$ cat config.mk
export PLATFORM = asap7
export DESIGN_NAME = instr_prefetch_queue
export DESIGN_NICKNAME = d
export VERILOG_FILES = /design/src/rtl/instr_prefetch_queue.sv
export SDC_FILE = /design/constraint.sdc
export NUM_CORES = 1
export LEC_CHECK = 0
export BUFFER_PORTS_ARGS = -buffer_cell BUFx2_ASAP7_75t_R
export CAP_MARGIN = 0
export CORE_MARGIN = 1
export CORE_UTILIZATION = 60
export CORNER = TC
export DETAILED_ROUTE_END_ITERATION = 16
export PLACE_DENSITY = 0.82
export RECOVER_POWER = 50
export SLEW_MARGIN = 20
export SYNTH_ARGS = -nofsm -noshare
export SYNTH_HDL_FRONTEND = slang
export SYNTH_SLANG_ARGS = --single-unit
$ cat constraint.sdc
# times in ps, capacitances in fF
create_clock -name clk -period 440 [get_ports clk]
set_clock_uncertainty 20 [all_clocks]
set_input_delay 22 -clock clk [delete_from_list [all_inputs] [get_ports clk]]
set_output_delay 22 -clock clk [all_outputs]
set_load 2 [all_outputs]
$ cat src/rtl/instr_prefetch_queue.sv
// Instruction prefetch FIFO between instruction memory and decode: ready/valid on both
// sides, optional zero-latency bypass when empty, branch flush, and a saturating discard counter.
module instr_prefetch_queue #(
  parameter int DATA_W = 32,
  parameter int ADDR_W = 7,
  parameter int DEPTH  = 4,
  parameter int BYPASS = 1,
  parameter int CNT_W  = 8
) (
  input  logic                     clk,
  input  logic                     rst,
  input  logic                     flush,
  input  logic                     enq_valid,
  output logic                     enq_ready,
  input  logic [DATA_W-1:0]        enq_data,
  input  logic [ADDR_W-1:0]        enq_pc,
  output logic                     deq_valid,
  input  logic                     deq_ready,
  output logic [DATA_W-1:0]        deq_data,
  output logic [ADDR_W-1:0]        deq_pc,
  output logic [$clog2(DEPTH):0]   count,
  output logic                     full,
  output logic                     empty,
  output logic [CNT_W-1:0]         discard_cnt
);

  localparam int PTR_W  = $clog2(DEPTH);
  localparam int CNT_BW = PTR_W + 1;
  localparam int SUM_W  = ((CNT_W > CNT_BW) ? CNT_W : CNT_BW) + 1;
  localparam logic BYP  = (BYPASS != 0);
  localparam logic [CNT_W-1:0] DISC_MAX = '1;

  // Handshake: a transfer happens on a side only in a cycle where its valid and ready
  // are both high; flush forces both readies/valids low so nothing moves that cycle.
  logic [DATA_W-1:0] r_mem_data [DEPTH];
  logic [ADDR_W-1:0] r_mem_pc   [DEPTH];
  logic [PTR_W-1:0]  r_rd_ptr;
  logic [PTR_W-1:0]  r_wr_ptr;
  logic [CNT_BW-1:0] r_count;
  logic [CNT_W-1:0]  r_discard;

  logic              w_full;
  logic              w_empty;
  logic              w_enq_fire;
  logic              w_deq_fire;
  logic              w_byp_fire;
  logic              w_wr_en;
  logic              w_rd_en;
  logic [CNT_BW-1:0] w_count_next;
  logic [SUM_W-1:0]  w_sum;
  logic [CNT_W-1:0]  w_disc_next;

  assign w_full  = (r_count == CNT_BW'(DEPTH));
  assign w_empty = (r_count == '0);

  assign enq_ready = ~flush & (~w_full | deq_ready);
  assign deq_valid = ~flush & (~w_empty | (BYP & enq_valid));
  assign deq_data  = (w_empty & BYP) ? enq_data : r_mem_data[r_rd_ptr];
  assign deq_pc    = (w_empty & BYP) ? enq_pc   : r_mem_pc[r_rd_ptr];

  assign w_enq_fire = enq_valid & enq_ready;
  assign w_deq_fire = deq_valid & deq_ready;
  // A word that passes straight through an empty queue never touches storage.
  assign w_byp_fire = w_empty & BYP & w_enq_fire & w_deq_fire;
  assign w_wr_en    = w_enq_fire & ~w_byp_fire;
  assign w_rd_en    = w_deq_fire & ~w_byp_fire;

  always_comb begin
    w_count_next = r_count;
    if (w_wr_en && !w_rd_en) begin
      w_count_next = r_count + CNT_BW'(1);
    end else if (!w_wr_en && w_rd_en) begin
      w_count_next = r_count - CNT_BW'(1);
    end
  end

  assign w_sum       = SUM_W'(r_discard) + SUM_W'(r_count);
  assign w_disc_next = (w_sum > SUM_W'(DISC_MAX)) ? DISC_MAX : w_sum[CNT_W-1:0];

  always_ff @(posedge clk) begin
    if (rst) begin
      r_rd_ptr  <= '0;
      r_wr_ptr  <= '0;
      r_count   <= '0;
      r_discard <= '0;
    end else if (flush) begin
      r_rd_ptr  <= '0;
      r_wr_ptr  <= '0;
      r_count   <= '0;
      r_discard <= w_disc_next;
    end else begin
      if (w_wr_en) r_wr_ptr <= r_wr_ptr + PTR_W'(1);
      if (w_rd_en) r_rd_ptr <= r_rd_ptr + PTR_W'(1);
      r_count <= w_count_next;
    end
  end

  // Storage needs no reset; entries are only observed once written.
  always_ff @(posedge clk) begin
    if (w_wr_en) begin
      r_mem_data[r_wr_ptr] <= enq_data;
      r_mem_pc[r_wr_ptr]   <= enq_pc;
    end
  end

  assign count       = r_count;
  assign full        = w_full;
  assign empty       = w_empty;
  assign discard_cnt = r_discard;

endmodule

$ cat asap7_excerpts/config.mk
# From asap7/config.mk (excerpt)
# The design's config.mk overrides what is set with ?=.
export DONT_USE_CELLS          = *x1p*_ASAP7* *xp*_ASAP7*
export DONT_USE_CELLS          += SDF* ICG*
export IO_PLACER_H             ?= M4
export IO_PLACER_V             ?= M5
export PLACE_DENSITY ?= 0.60
export MIN_ROUTING_LAYER       ?= M2
export MIN_CLK_ROUTING_LAYER   ?= M4
export MAX_ROUTING_LAYER       ?= M7
$ cat asap7_excerpts/tech.lef
# From asap7/lef/asap7_tech_1x_201209.lef (excerpt)
LAYER M1
  TYPE ROUTING ;
  DIRECTION VERTICAL ;
  PITCH 0.036 ;
  WIDTH 0.018 ;
END M1
LAYER M2
  TYPE ROUTING ;
  DIRECTION HORIZONTAL ;
  WIDTH 0.018 ;
  PITCH 0.045 0.036 ;
END M2
LAYER M3
  TYPE ROUTING ;
  DIRECTION VERTICAL ;
  PITCH 0.036 ;
  WIDTH 0.018 ;
END M3
LAYER M4
  TYPE ROUTING ;
  DIRECTION HORIZONTAL ;
  PITCH 0.048 ;
  WIDTH 0.024 ;
END M4
LAYER M5
  TYPE ROUTING ;
  DIRECTION VERTICAL ;
  PITCH 0.048 ;
  WIDTH 0.024 ;
END M5
LAYER M6
  TYPE ROUTING ;
  DIRECTION HORIZONTAL ;
  PITCH 0.064 ;
  WIDTH 0.032 ;
END M6
LAYER M7
  TYPE ROUTING ;
  DIRECTION VERTICAL ;
  PITCH 0.064 ;
  WIDTH 0.032 ;
  TYPE ROUTING ;
  DIRECTION VERTICAL ;
END M7
# From asap7/lef/asap7sc7p5t_28_R_1x_220121a.lef (excerpt)
SITE asap7sc7p5t
  CLASS CORE ;
  SIZE 0.054 BY 0.270 ;
END asap7sc7p5t
$ cat asap7_excerpts/setRC.tcl
# From asap7/setRC.tcl (excerpt)
# Resistance in kohm and capacitance in fF, per um of wire. Final timing uses extracted values instead.
set_layer_rc -layer M2 -resistance 4.62311E-02 -capacitance 1.84542E-01
set_layer_rc -layer M3 -resistance 3.63251E-02 -capacitance 1.53955E-01
set_layer_rc -layer M4 -resistance 2.03083E-02 -capacitance 1.89434E-01
set_layer_rc -layer M5 -resistance 1.93005E-02 -capacitance 1.71593E-01
set_layer_rc -layer M6 -resistance 1.18619E-02 -capacitance 1.76146E-01
set_layer_rc -layer M7 -resistance 1.25311E-02 -capacitance 1.47030E-01
set_wire_rc -signal -resistance 3.23151E-02 -capacitance 1.73323E-01
set_wire_rc -clock -resistance 5.13971E-02 -capacitance 1.44549E-01
$ cat asap7_excerpts/cells.lib
/* Excerpt of the cell library that the flow read, with its values unchanged. Cells: for some kinds
   of gate, the type with the most instances after synthesis of the first run. It also covers part
   of the worst setup path after synthesis of the first run. Some of that path's arcs have their
   delay table, in full. Where several tables fit an arc's edges, the slowest sets its delay; tables
   that set no delay on this path are left out. Further tables are examples, with their first few
   index points only. All files have the units and conditions of the first. Everything else is left
   out. */
/* asap7/lib/NLDM/asap7sc7p5t_AO_RVT_TT_nldm_211120.lib.gz */
library (asap7sc7p5t_AO_RVT_TT_nldm_211120) {
  delay_model : table_lookup;
  capacitive_load_unit (1,ff);
  leakage_power_unit : "1pW";
  time_unit : "1ps";
  voltage_unit : "1V";
  input_threshold_pct_fall : 50;
  input_threshold_pct_rise : 50;
  nom_temperature : 25;
  nom_voltage : 0.7;
  output_threshold_pct_fall : 50;
  output_threshold_pct_rise : 50;
  slew_lower_threshold_pct_fall : 10;
  slew_lower_threshold_pct_rise : 10;
  slew_upper_threshold_pct_fall : 90;
  slew_upper_threshold_pct_rise : 90;
  operating_conditions (PVT_0P7V_25C) {
    process : 1;
    temperature : 25;
    voltage : 0.7;
  }
  cell (AO21x1_ASAP7_75t_R) {
    area : 0.08748;
    leakage_power () {
      value : 121.333;
    }
    pin (Y) {
      direction : output;
      function : "(A1 * A2) + (B)";
      max_capacitance : 46.08;
    }
    pin (A1) {
      direction : input;
      capacitance : 0.556025;
      rise_capacitance : 0.556025;
      fall_capacitance : 0.547479;
    }
    pin (A2) {
      direction : input;
      capacitance : 0.57002;
      rise_capacitance : 0.57002;
      fall_capacitance : 0.56961;
    }
    pin (B) {
      direction : input;
      capacitance : 0.570737;
      rise_capacitance : 0.56451;
      fall_capacitance : 0.570737;
    }
  }
}
/* asap7/lib/NLDM/asap7sc7p5t_INVBUF_RVT_TT_nldm_220122.lib.gz */
library (asap7sc7p5t_INVBUF_RVT_TT_nldm_211120) {
  lu_table_template (delay_template_7x7_x1) {
    variable_1 : input_net_transition;
    variable_2 : total_output_net_capacitance;
  }
  cell (BUFx2_ASAP7_75t_R) {
    area : 0.0729;
    pin (Y) {
      direction : output;
      function : "A";
      max_capacitance : 92.16;
      timing () {
        related_pin : "A";
        timing_sense : positive_unate;
        timing_type : combinational;
        cell_fall (delay_template_7x7_x1) {
          index_1 ("5, 10, 20, 40, 80, 160, 320");
          index_2 ("1.44, 2.88, 5.76, 11.52, 23.04, 46.08, 92.16");
          values ( \
            "18.469, 21.5177, 26.7805, 36.4587, 55.2937, 92.8053, 167.651", \
            "20.1543, 23.2247, 28.4881, 38.1668, 57.0363, 94.5265, 169.396", \
            "23.8343, 26.8191, 32.0155, 41.7962, 60.6564, 98.2173, 173.081", \
            "30.2713, 33.4216, 38.7057, 48.4234, 67.1997, 104.667, 179.54", \
            "39.1506, 42.5447, 48.1008, 57.9234, 76.8625, 114.324, 189.127", \
            "51.4428, 55.2048, 61.1634, 71.2342, 90.1515, 127.804, 202.553", \
            "67.8243, 72.1925, 78.8022, 89.4095, 108.375, 145.638, 220.33" \
          );
        }
      }
    }
    pin (A) {
      direction : input;
      capacitance : 0.534279;
      rise_capacitance : 0.534279;
      fall_capacitance : 0.53423;
    }
  }
  cell (INVx1_ASAP7_75t_R) {
    area : 0.04374;
    leakage_power () {
      value : 51.1588;
    }
    pin (Y) {
      direction : output;
      function : "!A";
      max_capacitance : 46.08;
    }
    pin (A) {
      direction : input;
      capacitance : 0.619928;
      rise_capacitance : 0.619928;
      fall_capacitance : 0.619647;
    }
  }
}
/* asap7/lib/NLDM/asap7sc7p5t_SEQ_RVT_TT_nldm_220123.lib */
library (asap7sc7p5t_SEQ_RVT_TT_nldm_220123) {
  power_lut_template (passive_power_template_7x1) {
    variable_1 : input_transition_time;
  }
  cell (DFFHQNx1_ASAP7_75t_R) {
    area : 0.2916;
    leakage_power () {
      value : 229.737;
    }
    pin (QN) {
      direction : output;
      function : "IQN";
      max_capacitance : 46.08;
    }
    pin (CLK) {
      direction : input;
      capacitance : 0.474736;
      rise_capacitance : 0.474467;
      fall_capacitance : 0.474736;
      internal_power () {
        when : "(!D * !QN)";
        fall_power (passive_power_template_7x1) {
          index_1 ("5, 10");
          values ( \
            "0.573837, 0.570405" \
          );
        }
      }
    }
    pin (D) {
      direction : input;
      capacitance : 0.558822;
      rise_capacitance : 0.558822;
      fall_capacitance : 0.555706;
    }
    ff (IQN,IQNN) {
      clocked_on : "CLK";
      next_state : "!D";
    }
  }
}
/* asap7/lib/NLDM/asap7sc7p5t_SIMPLE_RVT_TT_nldm_211120.lib.gz */
library (asap7sc7p5t_SIMPLE_RVT_TT_nldm_211120) {
  lu_table_template (delay_template_7x7_x1) {
    variable_1 : input_net_transition;
    variable_2 : total_output_net_capacitance;
  }
  power_lut_template (power_template_7x7_x1) {
    variable_1 : input_transition_time;
    variable_2 : total_output_net_capacitance;
  }
  cell (AND4x1_ASAP7_75t_R) {
    area : 0.10206;
    leakage_power () {
      value : 92.1278;
    }
    pin (Y) {
      direction : output;
      function : "(A * B * C * D)";
      max_capacitance : 46.08;
      internal_power () {
        related_pin : "D";
        rise_power (power_template_7x7_x1) {
          index_1 ("5, 10, 20");
          index_2 ("0.72, 1.44, 2.88");
          values ( \
            "0.0956356, 0.0990217, 0.103446", \
            "0.0926141, 0.0959057, 0.100256", \
            "0.0885776, 0.0917221, 0.0959376" \
          );
        }
      }
    }
    pin (A) {
      direction : input;
      capacitance : 0.59462;
      rise_capacitance : 0.593463;
      fall_capacitance : 0.59462;
    }
    pin (B) {
      direction : input;
      capacitance : 0.552521;
      rise_capacitance : 0.552521;
      fall_capacitance : 0.541169;
    }
    pin (C) {
      direction : input;
      capacitance : 0.549304;
      rise_capacitance : 0.549304;
      fall_capacitance : 0.53609;
    }
    pin (D) {
      direction : input;
      capacitance : 0.567779;
      rise_capacitance : 0.567779;
      fall_capacitance : 0.554802;
    }
  }
  cell (FAx1_ASAP7_75t_R) {
    area : 0.20412;
    pin (CON) {
      direction : output;
      function : "(!A * !B) + (!A * !CI) + (!B * !CI)";
      max_capacitance : 46.08;
      timing () {
        related_pin : "CI";
        timing_sense : negative_unate;
        timing_type : combinational;
        when : "(A * !B)";
        cell_fall (delay_template_7x7_x1) {
          index_1 ("5, 10, 20, 40, 80, 160, 320");
          index_2 ("0.72, 1.44, 2.88, 5.76, 11.52, 23.04, 46.08");
          values ( \
            "14.1164, 18.3907, 26.7797, 43.4338, 76.6163, 142.876, 275.386", \
            "15.781, 20.0678, 28.4641, 45.1133, 78.242, 144.532, 277.067", \
            "18.8853, 23.1991, 31.6901, 48.2413, 81.5051, 147.708, 280.161", \
            "24.4416, 29.6789, 38.1638, 54.9147, 88.1026, 154.165, 286.558", \
            "31.9266, 38.7484, 50.0536, 68.5818, 101.608, 168.002, 300.428", \
            "41.321, 50.6733, 65.5858, 90.7151, 128.481, 194.464, 326.891", \
            "53.2781, 65.7191, 86.0098, 119.375, 171.071, 249.173, 382.006" \
          );
        }
      }
    }
    pin (SN) {
      direction : output;
      function : "(A * B * !CI) + (A * !B * CI) + (!A * B * CI) + (!A * !B * !CI)";
      max_capacitance : 46.08;
    }
    pin (A) {
      direction : input;
      capacitance : 1.82696;
      rise_capacitance : 1.82329;
      fall_capacitance : 1.82696;
    }
    pin (B) {
      direction : input;
      capacitance : 1.99671;
      rise_capacitance : 1.99586;
      fall_capacitance : 1.99671;
    }
    pin (CI) {
      direction : input;
      capacitance : 1.49446;
      rise_capacitance : 1.4923;
      fall_capacitance : 1.49446;
    }
  }
}
**Word level (Yosys, flattened, before mapping)**

Memory sizes are Yosys's and may differ from the RTL's. A register that Yosys moved wholly into a read port is not among the register bits.
Index checks and enable logic that the tools add are counted.

- Bits in registers: 15
- Latch bits: 0
- Bits in writable memories: 156
- Bits in read-only memories: 0
- Output and inout port bits: 54
- Word-level logic and storage cells: 45
- Memories kept: 2

- Add/subtract/negate cells: 5
- $mul: 0
- Div/mod/pow operators: 0
- $lt $le $gt $ge: 1
- Equal/unequal tests: 1
- Shift-type cells: 0
- Multiplexer cells: 11
- Bitwise logic cells: 14
- Reduce and logical (&&, ||, !) cells: 7

Memory list:

| memory | depth | bits a word | rd ports | clocked after Yosys merged registers in | write ports | line | source |
|---|---|---|---|---|---|---|---|
| r_mem_data | 4 | 32 | 1 | 1 | 1 | 35 | `logic [DATA_W-1:0] r_mem_data [DEPTH];` |
| r_mem_pc | 4 | 7 | 1 | 1 | 1 | 36 | `logic [ADDR_W-1:0] r_mem_pc [DEPTH];` |

Operator list:

| kind | count |
|---|---|
| 2-to-1 mux 32 bit | 1 |
| adder 8 x 3 -> 9 bit | 1 |
| greater-than comparator 9 x 8 -> 1 bit, second input constant | 1 |
| bitwise AND 1 bit | 8 |
| 2-to-1 mux 2 bit | 4 |
| 2-to-1 mux 8 bit | 1 |
| 2-to-1 mux 7 bit | 1 |
| 2-to-1 mux 3 bit | 2 |
| adder 2 x 1 -> 2 bit, second input constant | 2 |
| inverter 1 bit | 4 |
| adder 3 x 1 -> 3 bit, second input constant | 1 |
| == test 3 bit, second input constant | 1 |
| zero test 3 bit | 1 |
| subtractor 3 x 1 -> 3 bit, second input constant | 1 |
| logical AND 1 bit | 2 |
| zero test 1 bit | 2 |
| 2-to-1 mux 1 bit | 2 |
| OR 1 bit | 2 |
| nonzero test 2 bit | 1 |
| OR reduction 2 bit | 1 |

**Longest topological paths before layout**

Gate-level depths: netlist of the first run.

- Depth in word-level cells: 13
- Gate-level depth with buffers: 8
- Gate-level depth less buffers: 6

**Least setup slack after synthesis of the first run**

No wires, ideal clock.

- Kind: reg-to-reg
- Start point: register r_count[0] (netlist: count[0])
- End point: register r_discard[4] (netlist: discard_cnt[4])
- Library setup time: 21.6 ps
- Arrival: 301.8 ps
- Data required time: 398.4 ps
- Path slack: 96.6 ps
- Cell stages (with the launch flop): 8
- Path buffers: 1
- Clock period less this slack: 343.4 ps
- Cell sequence: DFFHQNx1 > OR2x2 > FAx1 > FAx1 > OR4x1 > OR4x1 > BUFx2 > AOI21x1

- Cells in the longest elaborated chain, start to end: 3

Ends and longest elaborated chain:

| what | line | source |
|---|---|---|
| start, declared | 39 | `logic [CNT_BW-1:0] r_count;` |
| start signal, assigned | 94 | `r_count <= w_count_next;` |
| adder 8 x 3 -> 9 bit * | 77 | `assign w_sum = SUM_W'(r_discard) + SUM_W'(r_count);` |
| greater-than comparator 9 x 8 -> 1 bit | 78 | `assign w_disc_next = (w_sum > SUM_W'(DISC_MAX)) ? DISC_MAX : w_sum[CNT_W-1:0];` |
| 2-to-1 mux 8 bit * | 78 |  |
| end signal, assigned | 90 | `r_discard <= w_disc_next;` |
| end, declared | 40 | `logic [CNT_W-1:0] r_discard;` |

Every way passes the cells marked *; elsewhere a longest branch is shown, timed or not.
A chain may end at the register's enable or synchronous reset.

**Worst setup path after layout of the first run**

- Start point: register r_count[1] (netlist: count[1])
- End point: memory r_mem_data[1][16]

- Cells in the longest elaborated chain, start to end: 11
- Elaborated cells on any way between the ends: 16

Ends and longest elaborated chain:

| what | line | source |
|---|---|---|
| == test 3 bit | 53 | `assign w_full = (r_count == CNT_BW'(DEPTH));` |
| inverter 1 bit | 56 | `assign enq_ready = ~flush & (~w_full \| deq_ready);` |
| OR 1 bit | 56 |  |
| bitwise AND 1 bit | 56 |  |
| bitwise AND 1 bit | 61 | `assign w_enq_fire = enq_valid & enq_ready;` |
| bitwise AND 1 bit (2 in series) | 64 | `assign w_byp_fire = w_empty & BYP & w_enq_fire & w_deq_fire;` |
| inverter 1 bit | 65 | `assign w_wr_en = w_enq_fire & ~w_byp_fire;` |
| bitwise AND 1 bit * | 65 |  |
| 2-to-1 mux 1 bit * | 100 | `if (w_wr_en) begin` |
| 2-to-1 mux 1 bit (implied by the code) * | 101 | `r_mem_data[r_wr_ptr] <= enq_data;` |
| end, declared | 35 |  |

Marks and branches as above.

**The excerpt's cells in the synthesized netlist of the first run**

Cells by type:

| cell type | count | area of all instances (sq um) |
|---|---|---|
| INVx1 | 175 | 7.654 |
| DFFHQNx1 | 173 | 50.447 |
| AO21x1 | 121 | 10.585 |
| AND4x1 | 118 | 12.043 |
| BUFx2 | 84 | 6.124 |
| FAx1 | 3 | 0.612 |
| types not in the excerpt (21) | 391 | 39.920 |
| total | 1065 | 127.385 |

**Cell delays on the worst setup path before layout of the first run**

No wires, ideal clock.

- Kind: reg-to-reg
- Launch clock arrival: 0.0 ps

Arc by arc:

| cell type | pins | edge in and out | slew at the input (ps) | load (fF) | cell delay (ps) | arrival at the output (ps) |
|---|---|---|---|---|---|---|
| DFFHQNx1 | CLK to QN | rise to fall | 0.0 | 4.63 | 64.8 | 64.8 |
| OR2x2 | A to Y | fall to fall | 46.0 | 1.49 | 33.1 | 97.8 |
| FAx1 | CI to CON | fall to rise | 12.2 | 1.49 | 27.0 | 124.8 |
| FAx1 | CI to CON | rise to fall | 52.0 | 2.07 | 36.5 | 161.3 |
| OR4x1 | D to Y | fall to fall | 45.8 | 3.55 | 56.9 | 218.2 |
| OR4x1 | D to Y | fall to fall | 33.3 | 0.53 | 40.8 | 259.0 |
| BUFx2 | A to Y | fall to fall | 13.1 | 5.41 | 29.0 | 288.0 |
| AOI21x1 | A2 to Y | fall to rise | 22.5 | 0.56 | 13.8 | 301.8 |

- Arrival: 301.8 ps
- Data required time: 398.4 ps
- Path slack: 96.6 ps

==> summary.txt, run 1 <==
Status
  • Outcome: completed

Clocking
  • Worst-Skew Late Latency: about 85 ps
  • CTS tree: built
  • H-tree levels: 4
  • Setup repair bufs after CTS: 0
  • CTS Buf Count: 17
  • Clock root buffer: BUFx4
  • Worst-path clk slew: ~19 ps
  • Longest Clk Path Bufs: 2
  • Clock sink total: 173

Drt
  • Wire length on M4: 383 microns
  • Via Count: 10622
  • M3 wire length: 1430 microns
  • DRC violations left: 0
  • Post-route ant nets: 0
  • Drt wl/cell: 2.07 microns
  • Via-to-Cell Ratio: around 7.7
  • Final wirelength: 2870 microns
  • Drt first pass iters: 4
  • Initial drt markers: around 370
  • Wl on M2: 989 microns

Synthesis
  • Post-synth cell types: 27
  • Syn avg cell area: 0.120 sq um
  • XOR/XNOR share of the synthesized area: 0.00641
  • Post-Syn Instances: 1065
  • Register area share after synthesis: 0.396
  • Most frequent cell after synthesis: INVx1
  • Top cells by area, synth: DFFHQNx1 (40%), AND4x1 (9.5%), AO21x1 (8.3%)
  • Synthesized cell area: 127 sq um
  • Largest family of logic cells by synthesized area: compound AO/OA/AOI/OAI gates
  • Commonest cells post-synth: INVx1 (175), DFFHQNx1 (173), AO21x1 (121)
  • Synth Flop Type: DFFHQNx1
  • Syn nets: 1112
  • Synth area leader: DFFHQNx1
  • FF+latch count, synth: ~170
  • Yosys warnings: 1
  • Async set or reset register ratio after synthesis: 0
  • Post-synthesis compound-gate area fraction: 0.241
  • Adder-cell area share of the yosys netlist: 0.00481
  • Area share of and/or/nand/nor cells after synthesis: 0.228
  • Yosys top cell area share: 0.396

STA
  • Slew Limit Fails: 0
  • Worst Tran Pin Value: 311 ps
  • Fin crit period: 423 ps
  • RSZ-0062 raised after global routing: no
  • Slew margin rel.: 0.0290
  • # setup viols final: 0
  • Final hold vios: 0
  • Max Freq: 2360 MHz
  • Final TNS setup: 0 ps
  • Fin crit share: 0.962

Hold path
  • Hold Path Class: in -> reg

Critical path
  • Critical path launch point type: flop
  • WS Path Type: reg -> reg
  • Critical Path RT: 492 ps
  • Worst EP arrival: 476 ps
  • Worst Path Max Fanout: approximately 120
  • Crit end category: flop

Floorplan
  • Chip width: roughly 17 microns
  • Area of the core: 208 sq um
  • Die extent in y: 16.6 microns
  • Rows: 53
  • Die ar.: 275 sq um
  • Starting density of the core: 0.613
  • I/O Pins: 98

Placed design
  • RD Place Congestion: 0.537
  • Detail Placement HPWL: 1520 microns
  • Dpl cell area: 132 sq um
  • I/O Buffers: 97

Global route
  • Global-route wire length before repair: 4690 microns
  • GRT Residual Overflow: 0
  • Vias in the first global route: 9848
  • Pin count of the biggest net entering global routing: 120
  • Total GRT Usage: 0.126

Layout
  • Diode count: 0
  • Nets: 1315
  • Share of cells above drive strength 1: 0.393
  • Final core utilization: 0.725
  • FILL cells: 1039
  • Layout overhead on the synthesized area: 18.3%
  • Finished Cell Area: 151 sq um

Pwr
  • Total power: 1.21 mW
  • Worst vdd ir: 3.00 mV
  • Leakage: 145 nW
  • Pwr/cell area: 8040 nW/um^2

Job
  • Max_cap viols: 0
[what timing repair did]
action	4_1_cts	5_1_grt
hold buffers	171	0
setup endpoints to repair	0	10
endpoints found under the hold margin	173	0
resized for setup	0	1
[power by group]
group	internal (mW)	switching [mW]	total [mW]
combinational	0.111	0.0882	0.200
sequential	0.529	0.0215	0.550
clock	0.267	0.195	0.462
[per-layer routing]
metal / vias to the layer above / share of wire / track usage
M1: 4085 / - / -
M4: 74 / 0.13 / 0.0288
M3: 809 / 0.50 / 0.258
M6: 0 / 0 / 0
M2: 5654 / 0.34 / 0.298
M7: - / 0 / 0
M5: 0 / 0.023 / 0.0301
[metrics by stage]
step           hold slack [ps]  worst slack, ps  instances
2_1_floorplan             22.3             96.6       1065
3_3_place_gp              35.5             91.7       1184
3_5_place_dp              36.2             87.5       1184
4_1_cts                   4.80             2.67       1387
5_1_grt                   5.24            0.837       1387
6_report                  6.04             16.7       1387
[layout by cell type (no fill, tap or decap), drive strengths merged]
cell,synthesis,routed
AOI211,3,3
AND4,118,118
NAND2,81,81
AOI21,7,7
OR3,47,47
AO211,1,1
FA,3,3
OR4,42,42
CKINVDC,0,2
BUF,104,310
AND3,3,3
NAND3,1,1
AO21,121,121
XNOR2,4,4
AOI221,1,1
XOR2,1,1
OA211,81,81
OAI21,3,3
AND2,8,8
NOR2,3,3
OA21,82,82
DFFHQN,173,173
AO22,1,1
INV,175,183
OR2,2,2
[worst paths after layout]
path / startpoint / to / slack, ps / cells after the start
setup / recovery: count[1] / r_mem_data[1][16] / 17 / 6
hold reg to reg: discard_cnt[7] / discard_cnt[7] / 37 / 1
setup reg to reg: count[1] / r_mem_data[1][16] / 17 / 6
hold / removal: rst / discard_cnt[7] / 6 / 6
[layout make-up]
| type | instances | area [sq um] | share of cell area |
|---|---|---|---|
| clock inverter | 10 | 1.41 | 0.00938 |
| clock buffer | 22 | 5.23 | 0.0347 |
| tap | 106 | 3.09 | 0.0205 |
| multi-input combinational | 613 | 61.2 | 0.406 |
| sequential | 173 | 50.5 | 0.335 |
| timing repair buffer | 288 | 21.5 | 0.143 |
| inverter | 175 | 7.71 | 0.0512 |
[state kept, by name, summed over array words and instances (netlist names), named ones only]
signal,count
r_mem_pc,28
r_mem_data,128
count,3
r_rd_ptr,2
discard_cnt,8
r_wr_ptr,2
[kinds of logic after synthesis]
group | after synthesis
simple gates | 305
xor+xnor | 5
compound gates | 300
fa+ha+maj | 3
buf+inv | 279
flops | 173
[worst max-delay path: stages (launching register included)]
cell and delay (ps):
DFFHQNx1 78, AND2x2 40, AOI211x1 21, BUFx3 130, AND4x1 52, BUFx2 20, AO21x1 14
No activity file was read; power rests on OpenSTA's default activity.
==> run 2, diff against run 1 <==
- CORE_UTILIZATION: 60 -> 45
- PLACE_DENSITY: 0.82 -> 0.65
==> run 2 against run 1 <==
The run now ends with max-slew violations unresolved. Critical path depth decreased by 2. Count of clock-buffer cells in the layout did not move. Via count fell by 1.8%. Design area increased by 0.16%. Clock power fell by 7.6%. Sequential share of layout area decreased by 0.052 points. Register-to-register slack better by 27 ps. First-iteration DRC count decreased by 47%. Critical path type is now reg -> out.
==> summary.txt, run 2 (synthesized netlist as in run 1, its figures left out) <==
Status
  • Outcome: finished with violations (was completed)
  • Failing checks: max-slew violations

Layout
  • Commonest non-fill, non-tap cell in the layout: BUFx2 (unchanged)
  • Diode count: 0 (unchanged)
  • Most frequent cells in the layout: BUFx2 (273), INVx1 (172), DFFHQNx1 (170) (was BUFx2 (270), INVx1 (172), DFFHQNx1 (170))
  • Layout Cells excl Fill: 1403 (was 1387)
  • Layout overhead on the synthesized area: 18.5% (was 18.3%)
  • FILL cells: 1556 (was 1039)
  • Share of cells above drive strength 1: 0.392 (was 0.393)
  • Top reg by flops: r_mem_data (unchanged)
  • Nets: 1313 (was 1315)
  • Max reg flops: 128 (unchanged)

STA
  • # setup viols final: 0 (unchanged)
  • Final TNS setup: 0 ps (unchanged)
  • Slew margin rel.: -0.417 (was 0.0290)
  • Worst Tran Pin Value: 453 ps (was 311 ps)
  • Fin crit period: 414 ps (was 423 ps)
  • Slew Limit Fails: 75 (was 0)
  • Final hold vios: 0 (unchanged)
  • Max Freq: 2410 MHz (was 2360 MHz)
  • RSZ-0062 raised after global routing: no (unchanged)
  • Fin crit share: 0.942 (was 0.962)

Drt
  • Post-route ant nets: 0 (unchanged)
  • Via-to-Cell Ratio: 7.44 (was 7.66)
  • Drt wl/cell: 2.08 microns (was 2.07 microns)
  • Drt first pass iters: 4 (unchanged)
  • Via Count: 10432 (was 10622)
  • DRC violations left: 0 (unchanged)
  • Final wirelength: 2920 microns (was 2870 microns)
  • Initial drt markers: 196 (was 368)

Global route
  • Total GRT Usage: 0.0982 (was 0.126)
  • Pin count of the biggest net entering global routing: 120 (unchanged)
  • Global-route wire length before repair: 4590 microns (was 4690 microns)
  • Vias in the first global route: 9219 (was 9848)
  • GRT Residual Overflow: 0 (unchanged)

Clocking
  • Worst-Skew Late Latency: 85 ps (about the same)
  • PostCTS Resize Cnt: 0 (unchanged)
  • CTS Buf Count: 17 (unchanged)
  • Clock sink total: 173 (unchanged)
  • Setup repair bufs after CTS: 0 (unchanged)
  • Clock root buffer: BUFx4 (unchanged)
  • Cts hold-fix bufs: 172 (was 171)
  • Longest Clk Path Bufs: 2 (unchanged)
  • Worst-path clk slew: 18 ps (was 19 ps)
  • H-tree levels: 4 (unchanged)
  • CTS tree: built (unchanged)

Critical path
  • Crit. Startpoint: count[1] (unchanged)
  • Worst Path Max Fanout: 42 (was 119)
  • Critical Path RT: 398 ps (was 492 ps)
  • Critical path launch point type: flop (unchanged)
  • Worst EP arrival: 372 ps (was 476 ps)
  • WS Path Type: reg -> out (was reg -> reg)
  • Reg2Reg Launch Point: r_wr_ptr[1] (was count[1])
  • Crit end category: output port (was flop)

Pwr
  • Leakage: 143 nW (was 145 nW)
  • Pwr/cell area: 7790 nW/um^2 (was 8040 nW/um^2)
  • Worst vdd ir: 2.85 mV (was 3.00 mV)

Floorplan
  • Die extent in y: 18.8 microns (was 16.6 microns)
  • Rows: 62 (was 53)
  • Chip width: 18.8 microns (was 16.6 microns)
  • Starting density of the core: 0.453 (was 0.613)
  • I/O Pins: 98 (unchanged)
  • Die ar.: 354 sq um (was 275 sq um)
  • Area of the core: 281 sq um (was 208 sq um)

Placed design
  • Detail Placement HPWL: 1510 microns (was 1520 microns)
  • I/O Buffers: 97 (unchanged)
  • Placed cell count: 1199 (was 1184)
  • RD Place Congestion: 0.534 (was 0.537)

Hold path
  • Hold Path Class: in -> reg (unchanged)
  • HP Start: rst (unchanged)

Job
  • Max_cap viols: 0 (unchanged)
==> run 2: worst paths after layout <==
path	end	slack, ps	cells past startpoint
setup / recovery	deq_data[3]	26	4
hold / removal	discard_cnt[7]	7	6
setup reg to reg	r_mem_data[1][25]	44	4
hold reg to reg	discard_cnt[7]	37	1
==> run 2: area by class of cell <==
class	instances	area (sq um)	share of cell area
Multi-Input combinational cell	613	61.2	0.405
Clock buffer	22	4.59	0.0304
Timing Repair Buffer	286	21.4	0.142
Tap cell	124	3.62	0.0240
Sequential cell	173	50.5	0.335
Inverter	175	7.70	0.0510
Clock inverter	10	1.88	0.0125
==> run 2: stage by stage <==
step           power [mW]  utilization  instance area (sq um)  hold slack (ps)  setup WS, ps
6_report             1.18        0.537                    151             7.09          25.5
3_3_place_gp        0.743        0.470                    132             34.8          91.1
5_1_grt              1.20        0.537                    151             4.37          9.62
3_5_place_dp        0.744        0.470                    132             35.2          88.6
4_1_cts              1.18        0.538                    151             3.77          27.1
2_1_floorplan       0.708            -                    127             22.3          96.6
==> run 2: worst max-delay path, cell delays in order, from the launching register on <==
cell and delay [ps]:
DFFHQNx1 78, NAND3x1 37, BUFx2 89, OA21x2 46, BUFx2 22
==> run 2: power breakdown <==
group          internal [mW]  switching (mW)  leakage [nW]
logic                  0.112          0.0873          96.4
registers              0.529          0.0207          38.8
clock network          0.231           0.197          8.18
==> run 2: routing by layer <==
layer | track usage | wire (microns)
M7 | 0 | 0
M6 | 0 | 0
M5 | 0.0210 | 60
M4 | 0.0242 | 293
M3 | 0.194 | 1400
M2 | 0.238 | 1170
==> run 3, diff against run 2 <==
==> constraint.sdc (replaced) <==
# times in ps, capacitances in fF
create_clock -name clk -period 440 [get_ports clk]
set_clock_uncertainty 20 [all_clocks]
set_input_delay 44 -clock clk [delete_from_list [all_inputs] [get_ports clk]]
set_output_delay 44 -clock clk [all_outputs]
set_load 10 [all_outputs]
==> run 3 against run 2 <==
The flow now finishes without violations. Largest power group unchanged. Utilization down 1.9 points. Maximum frequency down 3.1%. Final cell count down 5.6%. Register-to-register slack better by 20 ps.
==> summary.txt, run 3 (synthesized netlist as in run 1, its figures left out) <==
Critical path
  • Worst EP arrival: 364 ps (was 372 ps)
  • WS Path Type: reg -> out (unchanged)
  • Worst-path cell chain: BUFx10 -> OA211x2 -> OR3x1 -> OA21x2 -> BUFx2 (was NAND3x1 -> BUFx2 -> OA21x2 -> BUFx2)
  • Critical path launch point type: flop (unchanged)
  • Worst path slowest cell: DFFHQNx3 (was BUFx2)
  • Cells on worst reg2reg path: 4 (unchanged)
  • Worst Path Max Fanout: 42 (unchanged)
  • Critical Path RT: 376 ps (was 398 ps)
  • Crit end category: output port (unchanged)
  • Crit-path max cell delay: 87 ps (was 89 ps)

STA
  • Fin crit share: 0.972 (was 0.942)
  • Final hold vios: 0 (unchanged)
  • Slew margin rel.: 0.299 (was -0.417)
  • Worst Tran Pin Value: 224 ps (was 453 ps)
  • Max Freq: 2340 MHz (was 2410 MHz)
  • Final TNS setup: 0 ps (unchanged)
  • # setup viols final: 0 (unchanged)
  • Slew Limit Fails: 0 (was 75)
  • Setup WS post-layout: 12.2 ps (was 25.5 ps)
  • Fin crit period: 428 ps (was 414 ps)

Floorplan
  • Area of the core: 281 sq um (unchanged)
  • Starting density of the core: 0.453 (unchanged)
  • I/O Pins: 98 (unchanged)
  • Chip width: 18.8 microns (unchanged)
  • Die ar.: 354 sq um (unchanged)
  • Rows: 62 (unchanged)
  • Die extent in y: 18.8 microns (unchanged)

Pwr
  • Pwr/cell area: 8430 nW/um^2 (was 7790 nW/um^2)
  • Total power: 1.23 mW (was 1.18 mW)
  • Leakage: 137 nW (was 143 nW)
  • Worst vdd ir: 2.39 mV (was 2.85 mV)

Clocking
  • CTS tree: built (unchanged)
  • CTS Buf Count: 17 (unchanged)
  • H-tree levels: 4 (unchanged)
  • Longest Clk Path Bufs: 2 (unchanged)
  • Clock sink total: 173 (unchanged)
  • Worst-Skew Late Latency: 85 ps (about the same)
  • Clock root buffer: BUFx4 (unchanged)
  • Worst-path clk slew: 20 ps (was 18 ps)

Layout
  • Max reg flops: 128 (unchanged)
  • FILL cells: 1486 (was 1556)
  • Share of cells above drive strength 1: 0.353 (was 0.392)
  • Register area: 50.5 sq um (about the same)
  • Finished Cell Area: 146 sq um (was 151 sq um)
  • Layout Cells excl Fill: 1324 (was 1403)
  • Layout overhead on the synthesized area: 14.3% (was 18.5%)
  • Commonest non-fill, non-tap cell in the layout: BUFx2 (unchanged)
  • Nets: 1234 (was 1313)
  • Top reg by flops: r_mem_data (unchanged)
  • Most frequent cells in the layout: BUFx2 (190), INVx1 (172), DFFHQNx1 (169) (was BUFx2 (273), INVx1 (172), DFFHQNx1 (170))
  • Diode count: 0 (unchanged)
  • Area of the multi-input gates: 61.2 sq um (unchanged)

Global route
  • GRT Residual Overflow: 0 (unchanged)
  • Global-route wire length before repair: 4630 microns (was 4590 microns)
  • Pin count of the biggest net entering global routing: 120 (unchanged)
  • Total GRT Usage: 0.0994 (was 0.0982)
  • Vias in the first global route: 9141 (was 9219)

Hold path
  • Hold Path Class: in -> reg (unchanged)
  • WHS Path Cells: 4 (was 6)

Job
  • Max_cap viols: 0 (unchanged)

Placed design
  • Dpl cell area: 133 sq um (was 132 sq um)
  • Detail Placement HPWL: 1590 microns (was 1510 microns)
  • Placed cell count: 1205 (was 1199)
  • I/O Buffers: 97 (unchanged)
  • RD Place Congestion: 0.531 (was 0.534)
  • Pre-CTS setup slack: 82.7 ps (was 88.6 ps)

Status
  • Outcome: completed (was finished with violations)

Drt
  • Initial drt markers: 343 (was 196)
  • DRC violations left: 0 (unchanged)
  • Drt first pass iters: 4 (unchanged)
  • Final wirelength: 2950 microns (was 2920 microns)
  • Via Count: 10108 (was 10432)
  • Drt wl/cell: 2.23 microns (was 2.08 microns)
  • Post-route ant nets: 0 (unchanged)
  • Via-to-Cell Ratio: 7.63 (was 7.44)
[run 3: where the power goes]
group	switching (mW)	internal (mW)	leakage [nW]	total, mW
Sequential	0.0210	0.529	38.9	0.550
Combinational	0.124	0.106	89.8	0.230
Clock	0.196	0.251	8.80	0.447
Total	0.341	0.886	137	1.23
[run 3: area by class of cell]
type,count,area share
Inverter,175,0.0529
Timing Repair Buffer,207,0.109
Sequential cell,173,0.347
Tap cell,124,0.0248
Multi-Input combinational cell,613,0.420
Clock inverter,9,0.0112
Clock buffer,23,0.0342
[run 3: worst paths after layout]
check | start | end | slack, ps
setup reg to reg | r_wr_ptr[0] | r_mem_pc[3][4] | 64
hold / removal | enq_data[14] | r_mem_data[3][14] | 2
setup / recovery | flop | deq_data[16] | 12
hold reg to reg | discard_cnt[7] | discard_cnt[7] | 37
[run 3: what timing repair did]
action	CTS	global route
endpoints found under the setup margin	29	36
setup buffers	1	1
hold buffers	85	0
endpoints found under the hold margin	164	0
resized for setup	2	3
[run 3: routing by layer]
layer  up-vias  GRT usage  wire length (microns)
M7           -          0                      0
M6           0          0                      0
M3         634      0.191                   1390
M4          72     0.0233                    293
M5           0     0.0215                     61
M1        3923          -                      -
M2        5479      0.249                   1210
[run 3: critical path, delay by kind of cell (launching register included)]
| family | cells | cell delay [ps] |
|---|---|---|
| AOI/OAI and AO/OA | 2 | 65 |
| buffers and inverters | 2 | 79 |
| DFF | 1 | 87 |
| and+or+nand+nor | 1 | 29 |
[run 3: per-stage QoR]
step / hold slack (ps) / utilization
floorplan: 34.7 / -
finish: 2.32 / 0.518
detailed placement: 36.7 / 0.472
global placement: 36.1 / 0.472
CTS: 1.54 / 0.518
global route: 0.0295 / 0.518
